[config.mk]
export PLATFORM = ihp-sg13g2
export DESIGN_NAME = ex_dispatch_flat
export DESIGN_NICKNAME = d
export VERILOG_FILES = /design/src/rtl/ex_dispatch_pkg.sv /design/src/rtl/ex_dispatch_if.sv /design/src/rtl/ex_op_decode.sv /design/src/rtl/ex_dispatch.sv /design/src/flat_wrapper.sv
export SDC_FILE = /design/constraint.sdc
export NUM_CORES = 1
export LEC_CHECK = 0
export BUFFER_PORTS_ARGS = -buffer_cell sg13g2_buf_2
export CAP_MARGIN = 5
export CORE_ASPECT_RATIO = 0.9
export CORE_UTILIZATION = 40
export CTS_CLUSTER_DIAMETER = 40
export CTS_CLUSTER_SIZE = 5
export DETAILED_ROUTE_END_ITERATION = 16
export GPL_TIMING_DRIVEN = 0
export PLACE_DENSITY_LB_ADDON = 0.25
export SYNTH_ARGS = -nofsm -noshare
export SYNTH_HDL_FRONTEND = slang
export SYNTH_SLANG_ARGS = --single-unit
[constraint.sdc]
create_clock -name clk -period 4.05 [get_ports clk]
set_clock_uncertainty 0.1 [all_clocks]
set_input_delay 0.81 -clock clk [delete_from_list [all_inputs] [get_ports clk]]
set_output_delay 0.81 -clock clk [all_outputs]
set_load 0.01 [all_outputs]
[src/rtl/ex_dispatch_pkg.sv]
// Shared types and constants for the execute dispatch stage.
package ex_pkg;

   localparam int SIG_W = 20;

   localparam logic [4:0] OP_MUL    = 5'd0;
   localparam logic [4:0] OP_MULH   = 5'd1;
   localparam logic [4:0] OP_MULHSU = 5'd2;
   localparam logic [4:0] OP_MULHU  = 5'd3;
   localparam logic [4:0] OP_DIV    = 5'd4;
   localparam logic [4:0] OP_DIVU   = 5'd5;
   localparam logic [4:0] OP_REM    = 5'd6;
   localparam logic [4:0] OP_REMU   = 5'd7;
   localparam logic [4:0] OP_FADD   = 5'd8;
   localparam logic [4:0] OP_FSUB   = 5'd9;
   localparam logic [4:0] OP_FMUL   = 5'd10;
   localparam logic [4:0] OP_FDIV   = 5'd11;
   localparam logic [4:0] OP_FEQ    = 5'd12;
   localparam logic [4:0] OP_FLT    = 5'd13;
   localparam logic [4:0] OP_FLE    = 5'd14;
   localparam logic [4:0] OP_FSGNJ  = 5'd15;
   localparam logic [4:0] OP_FSGNJN = 5'd16;

   localparam logic [2:0] EXC_NONE    = 3'd0;
   localparam logic [2:0] EXC_ILLEGAL = 3'd2;
   localparam logic [2:0] EXC_TIMEOUT = 3'd7;

   typedef enum logic [1:0] {
      S_IDLE,
      S_ISSUE,
      S_WAIT,
      S_DONE
   } state_t;

endpackage

[src/rtl/ex_dispatch_if.sv]
// Decode, exu and writeback signals of the dispatch stage.
// master: dispatch side; slave: surrounding pipeline and exu.
interface ex_dispatch_if
   import ex_pkg::*;
   #(parameter int TAG_W = 5);

   logic             in_valid;
   logic             in_ready;
   logic [4:0]       in_op;
   logic [31:0]      in_src1;
   logic [31:0]      in_src2;
   logic [TAG_W-1:0] in_rd;

   logic [SIG_W-1:0] ex_sig;
   logic [31:0]      ex_src1;
   logic [31:0]      ex_src2;
   logic             ex_out_valid;
   logic [31:0]      ex_result;
   logic [2:0]       ex_exception;
   logic             ex_in_valid;

   logic             wb_valid;
   logic             wb_ready;
   logic [31:0]      wb_result;
   logic [2:0]       wb_exception;
   logic [TAG_W-1:0] wb_rd;

   modport master (
      input  in_valid, in_op, in_src1, in_src2, in_rd,
      input  ex_result, ex_exception, ex_in_valid, wb_ready,
      output in_ready, ex_sig, ex_src1, ex_src2, ex_out_valid,
      output wb_valid, wb_result, wb_exception, wb_rd
   );

   modport slave (
      output in_valid, in_op, in_src1, in_src2, in_rd,
      output ex_result, ex_exception, ex_in_valid, wb_ready,
      input  in_ready, ex_sig, ex_src1, ex_src2, ex_out_valid,
      input  wb_valid, wb_result, wb_exception, wb_rd
   );

endinterface

[src/rtl/ex_op_decode.sv]
// Opcode to one-hot exu select; opcodes above OP_FSGNJN are illegal.
module ex_op_decode
   import ex_pkg::*;
(
   input  logic [4:0]       op,
   output logic [SIG_W-1:0] sig,
   output logic             legal
);

   always_comb begin
      legal = (op <= OP_FSGNJN);
      sig   = '0;
      if (legal) sig = SIG_W'(1) << op;
   end

endmodule

[src/rtl/ex_dispatch.sv]
// Issue stage in front of the multi-cycle exu.
// Optional WAIT watchdog enabled by EX_WATCHDOG_EN.
module ex_dispatch
   import ex_pkg::*;
   #(parameter int TAG_W   = 5,
     parameter int TIMEOUT = 128)
(
   input  logic          clk,
   input  logic          rst,
   ex_dispatch_if.master io,
   output logic          busy
);

   state_t           state;
   logic [SIG_W-1:0] sig_q;
   logic [31:0]      src1_q;
   logic [31:0]      src2_q;
   logic [TAG_W-1:0] rd_q;
   logic [31:0]      res_q;
   logic [2:0]       exc_q;
   logic [SIG_W-1:0] dec_sig;
   logic             dec_legal;

`ifdef EX_WATCHDOG_EN
   localparam int CNT_W = (TIMEOUT > 2) ? $clog2(TIMEOUT) : 1;
   logic [CNT_W-1:0] cnt;
`else
   logic unused_timeout;
   assign unused_timeout = (TIMEOUT > 0);
`endif

   ex_op_decode u_dec (
      .op    (io.in_op),
      .sig   (dec_sig),
      .legal (dec_legal)
   );

   assign io.in_ready     = (state == S_IDLE);
   assign io.ex_out_valid = (state == S_ISSUE);
   assign io.wb_valid     = (state == S_DONE);
   assign busy            = (state != S_IDLE);
   assign io.ex_sig       = sig_q;
   assign io.ex_src1      = src1_q;
   assign io.ex_src2      = src2_q;
   assign io.wb_rd        = rd_q;
   assign io.wb_result    = res_q;
   assign io.wb_exception = exc_q;

   always_ff @(posedge clk or posedge rst) begin
      if (rst) begin
         state  <= S_IDLE;
         sig_q  <= '0;
         src1_q <= '0;
         src2_q <= '0;
         rd_q   <= '0;
         res_q  <= '0;
         exc_q  <= EXC_NONE;
`ifdef EX_WATCHDOG_EN
         cnt    <= '0;
`endif
      end else begin
         unique case (state)
            S_IDLE: begin
               if (io.in_valid) begin
                  sig_q  <= dec_sig;
                  src1_q <= io.in_src1;
                  src2_q <= io.in_src2;
                  rd_q   <= io.in_rd;
                  if (dec_legal) begin
                     state <= S_ISSUE;
                  end else begin
                     res_q <= '0;
                     exc_q <= EXC_ILLEGAL;
                     state <= S_DONE;
                  end
               end
            end
            S_ISSUE: begin
               state <= S_WAIT;
`ifdef EX_WATCHDOG_EN
               cnt   <= '0;
`endif
            end
            S_WAIT: begin
               // a response in the timeout cycle still wins
               if (io.ex_in_valid) begin
                  res_q <= io.ex_result;
                  exc_q <= io.ex_exception;
                  state <= S_DONE;
               end
`ifdef EX_WATCHDOG_EN
               else if (cnt == CNT_W'(TIMEOUT - 1)) begin
                  res_q <= '0;
                  exc_q <= EXC_TIMEOUT;
                  state <= S_DONE;
               end else begin
                  cnt <= cnt + 1'b1;
               end
`endif
            end
            S_DONE: begin
               if (io.wb_ready) state <= S_IDLE;
            end
            default: state <= S_IDLE;
         endcase
      end
   end

endmodule
[src/flat_wrapper.sv]
// flat-port wrapper written by rule: the top's interface ports become plain ports
module ex_dispatch_flat import ex_pkg::*;
#(parameter int TAG_W   = 5,
     parameter int TIMEOUT = 128)
  (clk, rst, busy, io_in_valid, io_in_op, io_in_src1, io_in_src2, io_in_rd, io_ex_result, io_ex_exception, io_ex_in_valid, io_wb_ready, io_in_ready, io_ex_sig, io_ex_src1, io_ex_src2, io_ex_out_valid, io_wb_valid, io_wb_result, io_wb_exception, io_wb_rd);
  ex_dispatch_if #(.TAG_W(TAG_W)) io_i ();
  input  logic clk;
  input  logic rst;
  output logic busy;
  input wire logic [$bits(io_i.in_valid)-1:0] io_in_valid;
  input wire logic [$bits(io_i.in_op)-1:0] io_in_op;
  input wire logic [$bits(io_i.in_src1)-1:0] io_in_src1;
  input wire logic [$bits(io_i.in_src2)-1:0] io_in_src2;
  input wire logic [$bits(io_i.in_rd)-1:0] io_in_rd;
  input wire logic [$bits(io_i.ex_result)-1:0] io_ex_result;
  input wire logic [$bits(io_i.ex_exception)-1:0] io_ex_exception;
  input wire logic [$bits(io_i.ex_in_valid)-1:0] io_ex_in_valid;
  input wire logic [$bits(io_i.wb_ready)-1:0] io_wb_ready;
  output wire logic [$bits(io_i.in_ready)-1:0] io_in_ready;
  output wire logic [$bits(io_i.ex_sig)-1:0] io_ex_sig;
  output wire logic [$bits(io_i.ex_src1)-1:0] io_ex_src1;
  output wire logic [$bits(io_i.ex_src2)-1:0] io_ex_src2;
  output wire logic [$bits(io_i.ex_out_valid)-1:0] io_ex_out_valid;
  output wire logic [$bits(io_i.wb_valid)-1:0] io_wb_valid;
  output wire logic [$bits(io_i.wb_result)-1:0] io_wb_result;
  output wire logic [$bits(io_i.wb_exception)-1:0] io_wb_exception;
  output wire logic [$bits(io_i.wb_rd)-1:0] io_wb_rd;
  assign io_i.in_valid = io_in_valid;
  assign io_i.in_op = io_in_op;
  assign io_i.in_src1 = io_in_src1;
  assign io_i.in_src2 = io_in_src2;
  assign io_i.in_rd = io_in_rd;
  assign io_i.ex_result = io_ex_result;
  assign io_i.ex_exception = io_ex_exception;
  assign io_i.ex_in_valid = io_ex_in_valid;
  assign io_i.wb_ready = io_wb_ready;
  assign io_in_ready = io_i.in_ready;
  assign io_ex_sig = io_i.ex_sig;
  assign io_ex_src1 = io_i.ex_src1;
  assign io_ex_src2 = io_i.ex_src2;
  assign io_ex_out_valid = io_i.ex_out_valid;
  assign io_wb_valid = io_i.wb_valid;
  assign io_wb_result = io_i.wb_result;
  assign io_wb_exception = io_i.wb_exception;
  assign io_wb_rd = io_i.wb_rd;
  ex_dispatch #(.TAG_W(TAG_W), .TIMEOUT(TIMEOUT)) u_core (.clk(clk), .rst(rst), .io(io_i), .busy(busy));
endmodule
== Word-level counts from Yosys, hierarchy flattened ==
Cells that the tools add are included.
Storage, ports and cells
  flip-flop bits (word level): 126
  input port bits: 114
  output and inout bits: 128
  word-level logic and storage cells: 36
Cells by class
  order comparisons: 1
  equality and inequality tests: 7
  shift operators: 1
  muxes and demuxes: 14
  reductions and logical operators: 6
Operators with widths (count)
  2-to-1 mux 32 bit: 3
  case mux 32 bit (2 select lines): 1
  2-to-1 mux 20 bit: 1
  << shifter 1 x 5 -> 20 bit (first input constant): 1
  2-to-1 mux 3 bit: 3
  2-to-1 mux 2 bit: 4
  inequality test 2 bit (second input constant): 4
  case mux 2 bit (4 select lines): 1
  case mux 3 bit (2 select lines): 1
  <= comparator 5 bit (second input constant): 1
  == test 2 bit (second input constant): 2
  AND reduction 4 bit: 1
  nonzero test 2 bit: 2
  AND reduction 3 bit: 1
  == test 2 x 1 -> 1 bit (second input constant): 1
  logical NOT 2 bit: 1
  AND reduction 2 bit: 1

== Longest topological paths before layout ==
Gate-level depths: netlist of run 1.
  depth in word-level cells: 4
  mapped depth: 7
  depth with buffers taken out: 4

== Cells and area by module ==
Synthesis of run 1 repeated with hierarchy kept, for this count alone.
Unflattened totals
  cells, all modules: 429
  area, all modules: 9823.7 µm²
By module, submodules not included
  ex_dispatch: times used 1, cells an instance 399, area each 9531.5 µm², sequential area each 6172.6 µm²
  ex_op_decode: times used 1, cells an instance 30, area each 292.1 µm², sequential area each 0.0 µm²

== Least setup slack after synthesis of run 1 ==
No wires, ideal clock.
  path type: input-to-reg
  start point: in io_in_op[1]
  end point: reg u_core.res_q[10], in the netlist u_core.io.wb_result[10]
  setup time: 0.116 ns
  arrival time: 1.410 ns
  data required time: 3.834 ns
  setup slack: 2.424 ns
  stages: 5
  cell sequence: or4_1 buf_4 buf_8 a221oi_1 or3_1
Between the ends
  word-level cells in the longest chain between the ends: 3
RTL lines
  start, declared: RTL line flat_wrapper.sv:11  | input wire logic [$bits(io_i.in_op)-1:0] io_in_op;
  <= comparator 5 bit: RTL line ex_op_decode.sv:11  | legal = (op <= OP_FSGNJN);
  inequality test 2 bit (no source line)
  AND reduction 4 bit (no source line)
  end signal, assigned: RTL line ex_dispatch.sv:87  | res_q <= io.ex_result;
  end, declared: RTL line ex_dispatch.sv:19  | logic [31:0] res_q;
No other way between the ends.
A chain may end at the register's enable or synchronous reset.

== Final worst setup path of run 1 ==
  start point: reg u_core.state[0]
  end point: out io_ex_out_valid
Between the ends
  word-level cells in the longest chain between the ends: 1
RTL lines
  start, declared: RTL line ex_dispatch.sv:14  | state_t state;
  start signal, assigned: RTL line ex_dispatch.sv:51  | state <= S_IDLE;
  start signal, assigned: RTL line ex_dispatch.sv:70  | state <= S_ISSUE;
  start signal, assigned: RTL line ex_dispatch.sv:74  | state <= S_DONE;
  == test 2 x 1 -> 1 bit: RTL line ex_dispatch.sv:39  | assign io.ex_out_valid = (state == S_ISSUE);
  end, declared: RTL line flat_wrapper.sv:23  | output wire logic [$bits(io_i.ex_out_valid)-1:0] io_ex_out_valid;
No other way between the ends.

==> results of run 1 <==
[power breakdown]
group          total (mW)  switching (mW)  internal (mW)
logic                1.54           0.743          0.799
registers            2.54           0.177           2.36
clock network        1.64           0.467           1.17
[kinds of logic (layout without fill, tap and decap cells)]
kind of cell           after synthesis  count (layout)  share of synthesized area
AND/OR/NAND/NOR                    125             125                     0.1322
multiplexers                        70              70                     0.1205
AO/OA/AOI/OAI                       70              70                    0.07920
other                                1               3                  0.0006887
flip-flops                         123             123                     0.5718
buffers and inverters               87             443                    0.09556
[final cells by class]
class,count,area [sq um]
Buffer,46,765.7
Clock buffer,49,1504
Clock inverter,5,27.22
Fill cell,1344,11060
Inverter,41,241.3
Multi-Input combinational cell,265,3498
Sequential cell,123,6026
Tie cell,3,21.77
Timing Repair Buffer,302,2622
[through the flow]
step | util | hold WS (ns) | power [mW] | worst slack (ns)
5_1_grt | 0.5708 | 0.2079 | 5.972 | 1.414
3_3_place_gp | 0.4930 | 0.1806 | 4.011 | 0.03859
3_5_place_dp | 0.5113 | 0.1898 | 4.098 | 1.790
4_1_cts | 0.5708 | 0.1970 | 5.754 | 1.539
6_report | 0.5708 | 0.1963 | 5.722 | 1.562
2_1_floorplan | - | 0.1958 | 3.369 | 0.8266
[metal layers]
metal / up-vias / wire length [um] / share of wire / GRT usage
Metal1: 2524 / - / - / -
Metal2: 2354 / 13900 / 0.50 / 0.2238
Metal3: 132 / 13140 / 0.47 / 0.1586
Metal4: 0 / 813 / 0.029 / 0.002819
Metal5: - / 0 / 0 / 0
[worst max-delay path by stage]
stage | from | end | slack, ns | cells past startpoint
3_3_place_gp | rst | u_core.io.ex_src1[25] | 0.04 | 2
2_1_floorplan | rst | u_core.io.ex_sig[0] | 0.83 | 1
3_5_place_dp | io_ex_in_valid | u_core.io.wb_result[3] | 1.79 | 9
6_report | u_core.state[0] | io_ex_out_valid | 1.56 | 8
4_1_cts | u_core.state[0] | io_ex_out_valid | 1.54 | 8
5_1_grt | u_core.state[0] | io_ex_out_valid | 1.41 | 8
[worst register-to-register path: cells and delay by family (launching register included)]
kind	cells	stage delay, ns
buffers and inverters	6	0.88
muxes	1	0.15
and+or+nand+nor	2	0.21
DFF	1	0.20
[synth_stat cells]
| cell | count |
|---|---|
| or4_1 | 1 |
| mux2_1 | 70 |
| a221oi_1 | 35 |
| inv_8 | 1 |
| nor2b_2 | 1 |
| nor2_1 | 2 |
| nor4_1 | 1 |
| a21o_1 | 2 |
| buf_1 | 17 |
| a22oi_1 | 1 |
| buf_8 | 6 |
| buf_4 | 7 |
| nor2b_1 | 4 |
| nand4_1 | 4 |
| inv_1 | 39 |
| nand3_1 | 1 |
| and2_1 | 1 |
| or2_1 | 2 |
| o21ai_1 | 32 |
| and3_1 | 34 |
| nand2_1 | 2 |
| or3_1 | 34 |
| dfrbpq_1 | 123 |
| buf_2 | 9 |
| buf_16 | 7 |
| nand2b_1 | 2 |
| tielo | 1 |
| inv_4 | 1 |
| nand2_2 | 1 |
| nor3_1 | 35 |
[registers in the layout, indices dropped and copies added, names as in the netlist]
name                    flops
u_core.io.wb_result        32
u_core.io.wb_exception      3
u_core.state                2
u_core.io.ex_src1          32
u_core.io.ex_sig           17
u_core.io.wb_rd             5
u_core.io.ex_src2          32
==> impl_metrics.json, run 1 <==
{
  "yosysUniqueCellTypes": 30,
  "clock_sinks": 123,
  "grt_pass1_vias": 5563,
  "cp_slowest_cell": "dfrbpq_1",
  "start_kind": "flip-flop",
  "yosysSeqAreaShare": 0.5718,
  "first_iter_violations": 253,
  "die_w_um": 206.1,
  "violations": "max-fanout violations",
  "regToRegEndpoint": "u_core.io.wb_result[6]",
  "fin_cells": 834,
  "critPathMaxStageDelay_ns": 0.20,
  "ys_seq_elements": 123,
  "synth_area_sq_um": 10540,
  "crit_buf_inv": 7,
  "crit_type": "flip-flop to output port",
  "worst_pin_slew_ns": 0.2826,
  "status": "finished with violations",
  "dp.cells": 780,
  "crit_chain": "buf_4 > buf_1 > inv_4 > buf_1 > buf_1 > buf_1 > nor2_1 > buf_2",
  "rsz0062_at_grt": "false",
  "grt_pass1_wl_mm": 41.99,
  "p_per_area_nw_per_um2": 389.1,
  "cts.clk_slew.worst_paths_ns": 0.03,
  "grt_max_degree": 17,
  "post-route-cell-area_sq_um": 14710,
  "setup_viol": 0,
  "arrival_ns": 1.58,
  "track_usage": 0.09480,
  "hold_path.class": "flip-flop to flip-flop",
  "min-delay-start": "u_core.io.ex_sig[6]",
  "maxSlewViolCount": 0,
  "wl_per_cell_um": 33.39,
  "synth_top_area_share": 0.5718,
  "drc": 0,
  "synthTopCellsByArea": "dfrbpq_1 57%, mux2_1 12%, a221oi_1 4.8%",
  "ir_drop_mv": 4.710,
  "grt-ovfl-total": 0,
  "pin_count": 242,
  "end_kind": "output port",
  "drive_gt1_frac": 0.3825,
  "cts_hold_buf": 0,
  "cp_max_fo": 8,
  "tapCellCount": 0,
  "io_buffers": 237,
  "reg2regPathDepth": 9,
  "hpwlAfterDp_mm": 22.25,
  "cts_buffers": 49,
  "yosys.area.top_type": "dfrbpq_1",
  "via_per_inst": 6.007,
  "row_count": 40,
  "fin_nets": 945,
  "final_common_cell": "buf_2",
  "clk_latency_ns": 0.36,
  "setup_tns_ns": 0,
  "cts_resized": 0,
  "core_area_sq_um": 25760,
  "fmax_mhz": 401.9,
  "cts_tree": "done",
  "initial_core_util": 0.4090,
  "drtAntennaViolNets": 0,
  "wirelength_mm": 27.85,
  "drtPass1Iterations": 4,
  "area_growth_pct": 39.55,
  "leakage_nw": 822.4,
  "dieArea_sq_um": 38950,
  "synthCells": 476,
  "maxSlewHeadroom": 0.8873,
  "place_area_sq_um": 13170,
  "worstPathRequired_ns": 3.14,
  "antenna_found_initial": 0,
  "cts_root_buf": "buf_8",
  "drv_fanout": 1,
  "place_congestion": 0.5747,
  "post-route-min-period_ns": 2.488,
  "r2r_start": "u_core.state[1]",
  "vias": 5010,
  "rrSetupSlack_ns": 2.39,
  "crit_top_cell": "buf_1",
  "hold_depth": 2,
  "cap_violations": 0,
  "finalCritPeriodShare": 0.6143,
  "crit_family": "buffers and inverters",
  "htree_levels": 5,
  "postCtsSetupRepairBufs": 0,
  "clock_tree.buffer_depth": 3,
  "die_h_um": 189.0,
  "mostFrequentLayoutCells": "246 x buf_2, 123 x dfrbpq_1, 82 x buf_1",
  "finalHoldViolCount": 0,
  "yosysWarnings": 1,
  "n_antenna_cell": 0,
  "synth.avg_cell_area_sq_um": 22.14,
  "worstHoldEndpoint": "u_core.io.ex_sig[6]"
}
Power figures use the tool's default switching activity.
==> inputs of run 2 (changes only) <==
==> constraint.sdc (replaced) <==
create_clock -name clk -period 2.1 [get_ports clk]
set_clock_uncertainty 0.1 [all_clocks]
set_input_delay 0.42 -clock clk [delete_from_list [all_inputs] [get_ports clk]]
set_output_delay 0.42 -clock clk [all_outputs]
set_load 0.01 [all_outputs]
==> run 2 against run 1 <==
The run still ends with max-fanout violations unresolved. Worst setup slack got worse by 1.4 ns. Clock power up 93%. Sequential cell count unchanged. First-iteration DRC count grew 31%. Via count shrank 1.9%. Register-to-register slack worse by 1.9 ns. Cell area about the same. Non-clock buffer count down 2. Sequential share of layout area is essentially flat. Largest power group unchanged.
==> impl_metrics.json, run 2 (same netlist as run 1, synthesis figures left out) <==
{
  "cts.clk_slew.worst_paths_ns": 0.02,
  "fin_nets": 943,
  "arrival_ns": 1.46,
  "hold_path.class": "primary input to flip-flop",
  "leakage_nw": 820.5,
  "initial_core_util": 0.4090,
  "cts_buffers": 49,
  "via_per_inst": 5.906,
  "post-route-min-period_ns": 1.977,
  "drtPass1Iterations": 4,
  "worstPathRequired_ns": 1.58,
  "total_power_mw": 11.03,
  "pin_count": 242,
  "p_per_area_nw_per_um2": 750.6,
  "cts_tree": "done",
  "end_kind": "output port",
  "die_h_um": 189.0,
  "fmax_mhz": 505.9,
  "core_area_sq_um": 25760,
  "start_kind": "flip-flop",
  "violations": "max-fanout violations",
  "htree_levels": 5,
  "hold_depth": 2,
  "clk_latency_ns": 0.36,
  "dieArea_sq_um": 38950,
  "crit_type": "flip-flop to output port",
  "dp.cells": 778,
  "place_area_sq_um": 13160,
  "crit_top_cell": "buf_2",
  "hpwlAfterDp_mm": 22.22,
  "antenna_found_initial": 0,
  "metal3_length_mm": 13.08,
  "wl_metal2_mm": 14.55,
  "track_usage": 0.09577,
  "area_growth_pct": 39.48,
  "crit_chain": "buf_4 > buf_2 > inv_4 > buf_2 > buf_1 > buf_2 > nor2_1 > buf_2",
  "post-route-cell-area_sq_um": 14700,
  "maxSlewViolCount": 0,
  "r2r_start": "u_core.state[1]",
  "cp_slowest_cell": "dfrbpq_1",
  "grt_pass1_vias": 5405,
  "wl_per_cell_um": 33.51,
  "reg2regPathDepth": 9,
  "drive_gt1_frac": 0.3882,
  "grt-ovfl-total": 0,
  "ir_drop_mv": 7.954,
  "critPathMaxStageDelay_ns": 0.21,
  "regToRegEndpoint": "u_core.io.wb_result[7]",
  "tapCellCount": 0,
  "status": "finished with violations",
  "final_common_cell": "buf_2",
  "clock_tree.buffer_depth": 3,
  "grt_max_degree": 17,
  "io_buffers": 237,
  "row_count": 40,
  "maxSlewHeadroom": 0.8857,
  "drc": 0,
  "finalCoreUtilization": 0.5705,
  "crit_family": "buffers and inverters",
  "first_iter_violations": 331,
  "rsz0062_at_grt": "false",
  "drtAntennaViolNets": 0,
  "grt_pass1_wl_mm": 41.88,
  "cts_root_buf": "buf_8",
  "wirelength_mm": 27.88,
  "worst_pin_slew_ns": 0.2867,
  "cts_hold_buf": 0,
  "wl_metal4_um": 247,
  "worstHoldEndpoint": "u_core.state[1]",
  "finalHoldViolCount": 0,
  "cp_max_fo": 8,
  "drv_fanout": 1,
  "vias": 4914,
  "n_antenna_cell": 0,
  "crit_buf_inv": 7,
  "setup_viol": 0,
  "cap_violations": 0,
  "place_congestion": 0.5670,
  "fin_cells": 832,
  "rrSetupSlack_ns": 0.45,
  "die_w_um": 206.1,
  "mostFrequentLayoutCells": "249 x buf_2, 123 x dfrbpq_1, 77 x buf_1",
  "min-delay-start": "io_wb_ready",
  "clock_sinks": 123,
  "finalCritPeriodShare": 0.9413
}
-- run 2: cell count changes in the layout (fill, tap and decap cells not counted), sizes merged --
cell	before	now
buf	397	395
-- run 2: area by class of cell --
class / count / area (sq um)
sequential: 123 / 6026
inverter: 41 / 243.1
timing repair buffer: 300 / 2613
buffer: 46 / 765.7
fill: 1340 / 11070
multi-input combinational: 265 / 3498
tie: 3 / 21.77
clock buffer: 49 / 1504
clock inverter: 5 / 27.22
-- run 2: what timing repair did --
action / in CTS / in global routing
gates resized for setup: 1 / 2
setup buffers: 0 / 0
endpoints found under the setup margin: 1 / 1
-- run 2: how the worst max path moves through the flow --
stage / end / start / depth (start not counted) / slack, ns
after floorplan: u_core.io.ex_sig[0] / rst / 1 / 0.29
after global placement: u_core.io.wb_result[16] / rst / 2 / -0.19
after detailed placement: u_core.io.wb_result[28] / io_ex_in_valid / 9 / 0.23
after CTS: io_ex_out_valid / u_core.state[0] / 8 / 0.01
after global routing: io_ex_out_valid / u_core.state[0] / 8 / 0.03
final: io_ex_out_valid / u_core.state[0] / 8 / 0.12
-- run 2: layer usage --
layer | track usage | vias up | part of all wire
Metal3 | 0.1599 | 54 | 0.47
Metal4 | 0.0005638 | 0 | 0.0089
Metal1 | - | 2528 | -
Metal5 | 0 | - | 0
Metal2 | 0.2288 | 2332 | 0.52
-- run 2: per-stage QoR --
step                TNS, ns  setup WS, ns  hold slack (ns)
floorplan                 0        0.2932           0.1958
global placement     -18.84       -0.1944           0.1823
detailed placement        0        0.2334           0.1882
CTS                       0       0.01373           0.1086
global route              0       0.02559          0.09483
finish                    0        0.1232           0.1166
-- run 2: report_power, final --
group / switching (mW) / internal (mW) / total [mW]
clock: 0.898 / 2.26 / 3.16
combinational: 1.44 / 1.55 / 2.99
sequential: 0.329 / 4.56 / 4.89
==> inputs of run 3 (changes only) <==
--- a/config.mk
+++ b/config.mk
@@ -13,7 +13,7 @@
 export CTS_CLUSTER_SIZE = 5
 export DETAILED_ROUTE_END_ITERATION = 16
 export GPL_TIMING_DRIVEN = 0
-export PLACE_DENSITY_LB_ADDON = 0.25
+export PLACE_DENSITY = 0.73
 export SYNTH_ARGS = -nofsm -noshare
 export SYNTH_HDL_FRONTEND = slang
 export SYNTH_SLANG_ARGS = --single-unit
==> run 3 against run 2 <==
Die area did not move. Combinational power barely moved. Largest power group unchanged. Clock power barely moved. The flow still finishes with violations (max-fanout violations). Global-route usage fell by 0.18 points.
==> impl_metrics.json, run 3 (same netlist as run 1, synthesis figures left out) <==
{
  "cts_root_buf": "buf_8",
  "p_sw_frac": 0.2424,
  "clock_tree.buffer_depth": 3,
  "clk_latency_ns": 0.36,
  "core_area_sq_um": 25760,
  "pwr-share-clk": 0.286,
  "hpwlAfterDp_mm": 22.02,
  "crit_family": "buffers and inverters",
  "crit_cells": 8,
  "antenna_found_initial": 0,
  "critPathMaxStageDelay_ns": 0.20,
  "finalHoldViolCount": 0,
  "n_antenna_cell": 0,
  "wirelength_mm": 27.62,
  "cp_slowest_cell": "dfrbpq_1",
  "dp.cells": 779,
  "place_area_sq_um": 13170,
  "r2r_start": "u_core.state[1]",
  "reg2regPathDepth": 9,
  "rsz0062_at_grt": "false",
  "maxSlewViolCount": 0,
  "p_switching_mw": 2.676,
  "vias": 5073,
  "hold_path.class": "primary input to flip-flop",
  "row_count": 40,
  "setup_viol": 0,
  "track_usage": 0.09394,
  "mostFrequentLayoutCells": "249 x buf_2, 123 x dfrbpq_1, 78 x buf_1",
  "p_per_area_nw_per_um2": 750.9,
  "cp_max_fo": 8,
  "clock_sinks": 123,
  "cts.clk_slew.worst_paths_ns": 0.02,
  "arrival_ns": 1.43,
  "finalCoreUtilization": 0.5708,
  "worstPathRequired_ns": 1.58,
  "crit_chain": "buf_4 > buf_2 > inv_4 > buf_2 > buf_1 > buf_2 > nor2_1 > buf_2",
  "postCtsSetupRepairBufs": 0,
  "drtPass1Iterations": 5,
  "ir_drop_mv": 8.532,
  "final_common_cell": "buf_2",
  "post-route-cell-area_sq_um": 14710,
  "fillCellCount": 1321,
  "crit_buf_inv": 7,
  "fin_cells": 833,
  "drive_gt1_frac": 0.3878,
  "hold_depth": 2,
  "grt-ovfl-total": 0,
  "first_iter_violations": 251,
  "seq_power_share": 0.444,
  "area_growth_pct": 39.55,
  "min-delay-start": "io_wb_ready",
  "start_kind": "flip-flop",
  "finalCritPeriodShare": 0.9263,
  "pin_count": 242,
  "drv_fanout": 1,
  "htree_levels": 5,
  "maxSlewHeadroom": 0.8928,
  "internal-power_mw": 8.365,
  "violations": "max-fanout violations",
  "cts_tree": "done",
  "crit_top_cell": "buf_2",
  "end_kind": "output port",
  "fin_nets": 944,
  "die_h_um": 189.0,
  "io_buffers": 237,
  "grt_max_degree": 17,
  "grt_pass1_vias": 5454,
  "place_congestion": 0.5712,
  "worst_pin_slew_ns": 0.2687,
  "fmax_mhz": 514.1,
  "drc": 0,
  "initial_core_util": 0.4090,
  "leakage_nw": 824.9,
  "post-route-min-period_ns": 1.945,
  "combPwrFrac": 0.270,
  "tapCellCount": 0,
  "crit_type": "flip-flop to output port",
  "via_per_inst": 6.090,
  "status": "finished with violations",
  "cap_violations": 0,
  "holdWs_ns": 0.1186,
  "worstSetupStartpoint": "u_core.state[0]",
  "setup_tns_ns": 0,
  "grt_pass1_wl_mm": 41.46,
  "wl_per_cell_um": 33.15,
  "drtAntennaViolNets": 0,
  "cts_buffers": 49,
  "die_w_um": 206.1,
  "dieArea_sq_um": 38950
}
-- run 3: cell types whose count changed in the layout (fill, tap and decap cells not counted), sizes merged --
cell  previous run  this run
buf            395       396
-- run 3: cell type report --
class | instances | area (sq um) | share of cell area
sequential | 123 | 6026 | 0.4097
multi-input combinational | 265 | 3498 | 0.2379
timing repair buffer | 301 | 2620 | 0.1782
clock buffer | 49 | 1504 | 0.1023
buffer | 46 | 765.7 | 0.05207
inverter | 41 | 243.1 | 0.01653
clock inverter | 5 | 27.22 | 0.001851
tie | 3 | 21.77 | 0.001481
-- run 3: worst paths after layout --
kind                                            to  slack, ns
max in group asynchronous    u_core.io.ex_src2[24]       0.87
min in group asynchronous    u_core.io.ex_src1[18]       0.34
hold / removal                     u_core.state[1]       0.12
setup / recovery                   io_ex_out_valid       0.15
setup reg to reg           u_core.io.wb_result[27]       0.44
hold reg to reg                u_core.io.ex_sig[3]       0.20
-- run 3: power groups by stage --
stage / combinational, mW / clock [mW] / sequential [mW]
6_report: 2.99 / 3.16 / 4.90
5_1_grt: 3.23 / 3.32 / 4.98
4_1_cts: 3.00 / 3.19 / 4.90
3_5_place_dp: 2.97 / 0 / 4.91
3_3_place_gp: 2.79 / 0 / 4.89
2_1_floorplan: 1.43 / 0 / 5.05
-- run 3: metal layers --
layer | vias to the layer above | GRT usage | wire [um]
Metal5 | - | 0 | 0
Metal2 | 2391 | 0.2210 | 13470
Metal3 | 150 | 0.1591 | 13320
Metal1 | 2532 | - | -
Metal4 | 0 | 0.001128 | 823
-- run 3: what timing repair did --
action                                  4_1_cts  5_1_grt
endpoints found under the setup margin        1        1
hold buffers                                  0        0
gates resized for setup                       1        2
-- run 3: stage by stage --
step	power (mW)	worst slack, ns
2_1_floorplan	6.483	0.2932
3_3_place_gp	7.682	-0.1733
3_5_place_dp	7.879	0.2607
4_1_cts	11.09	0.04555
5_1_grt	11.53	0.02719
6_report	11.04	0.1549
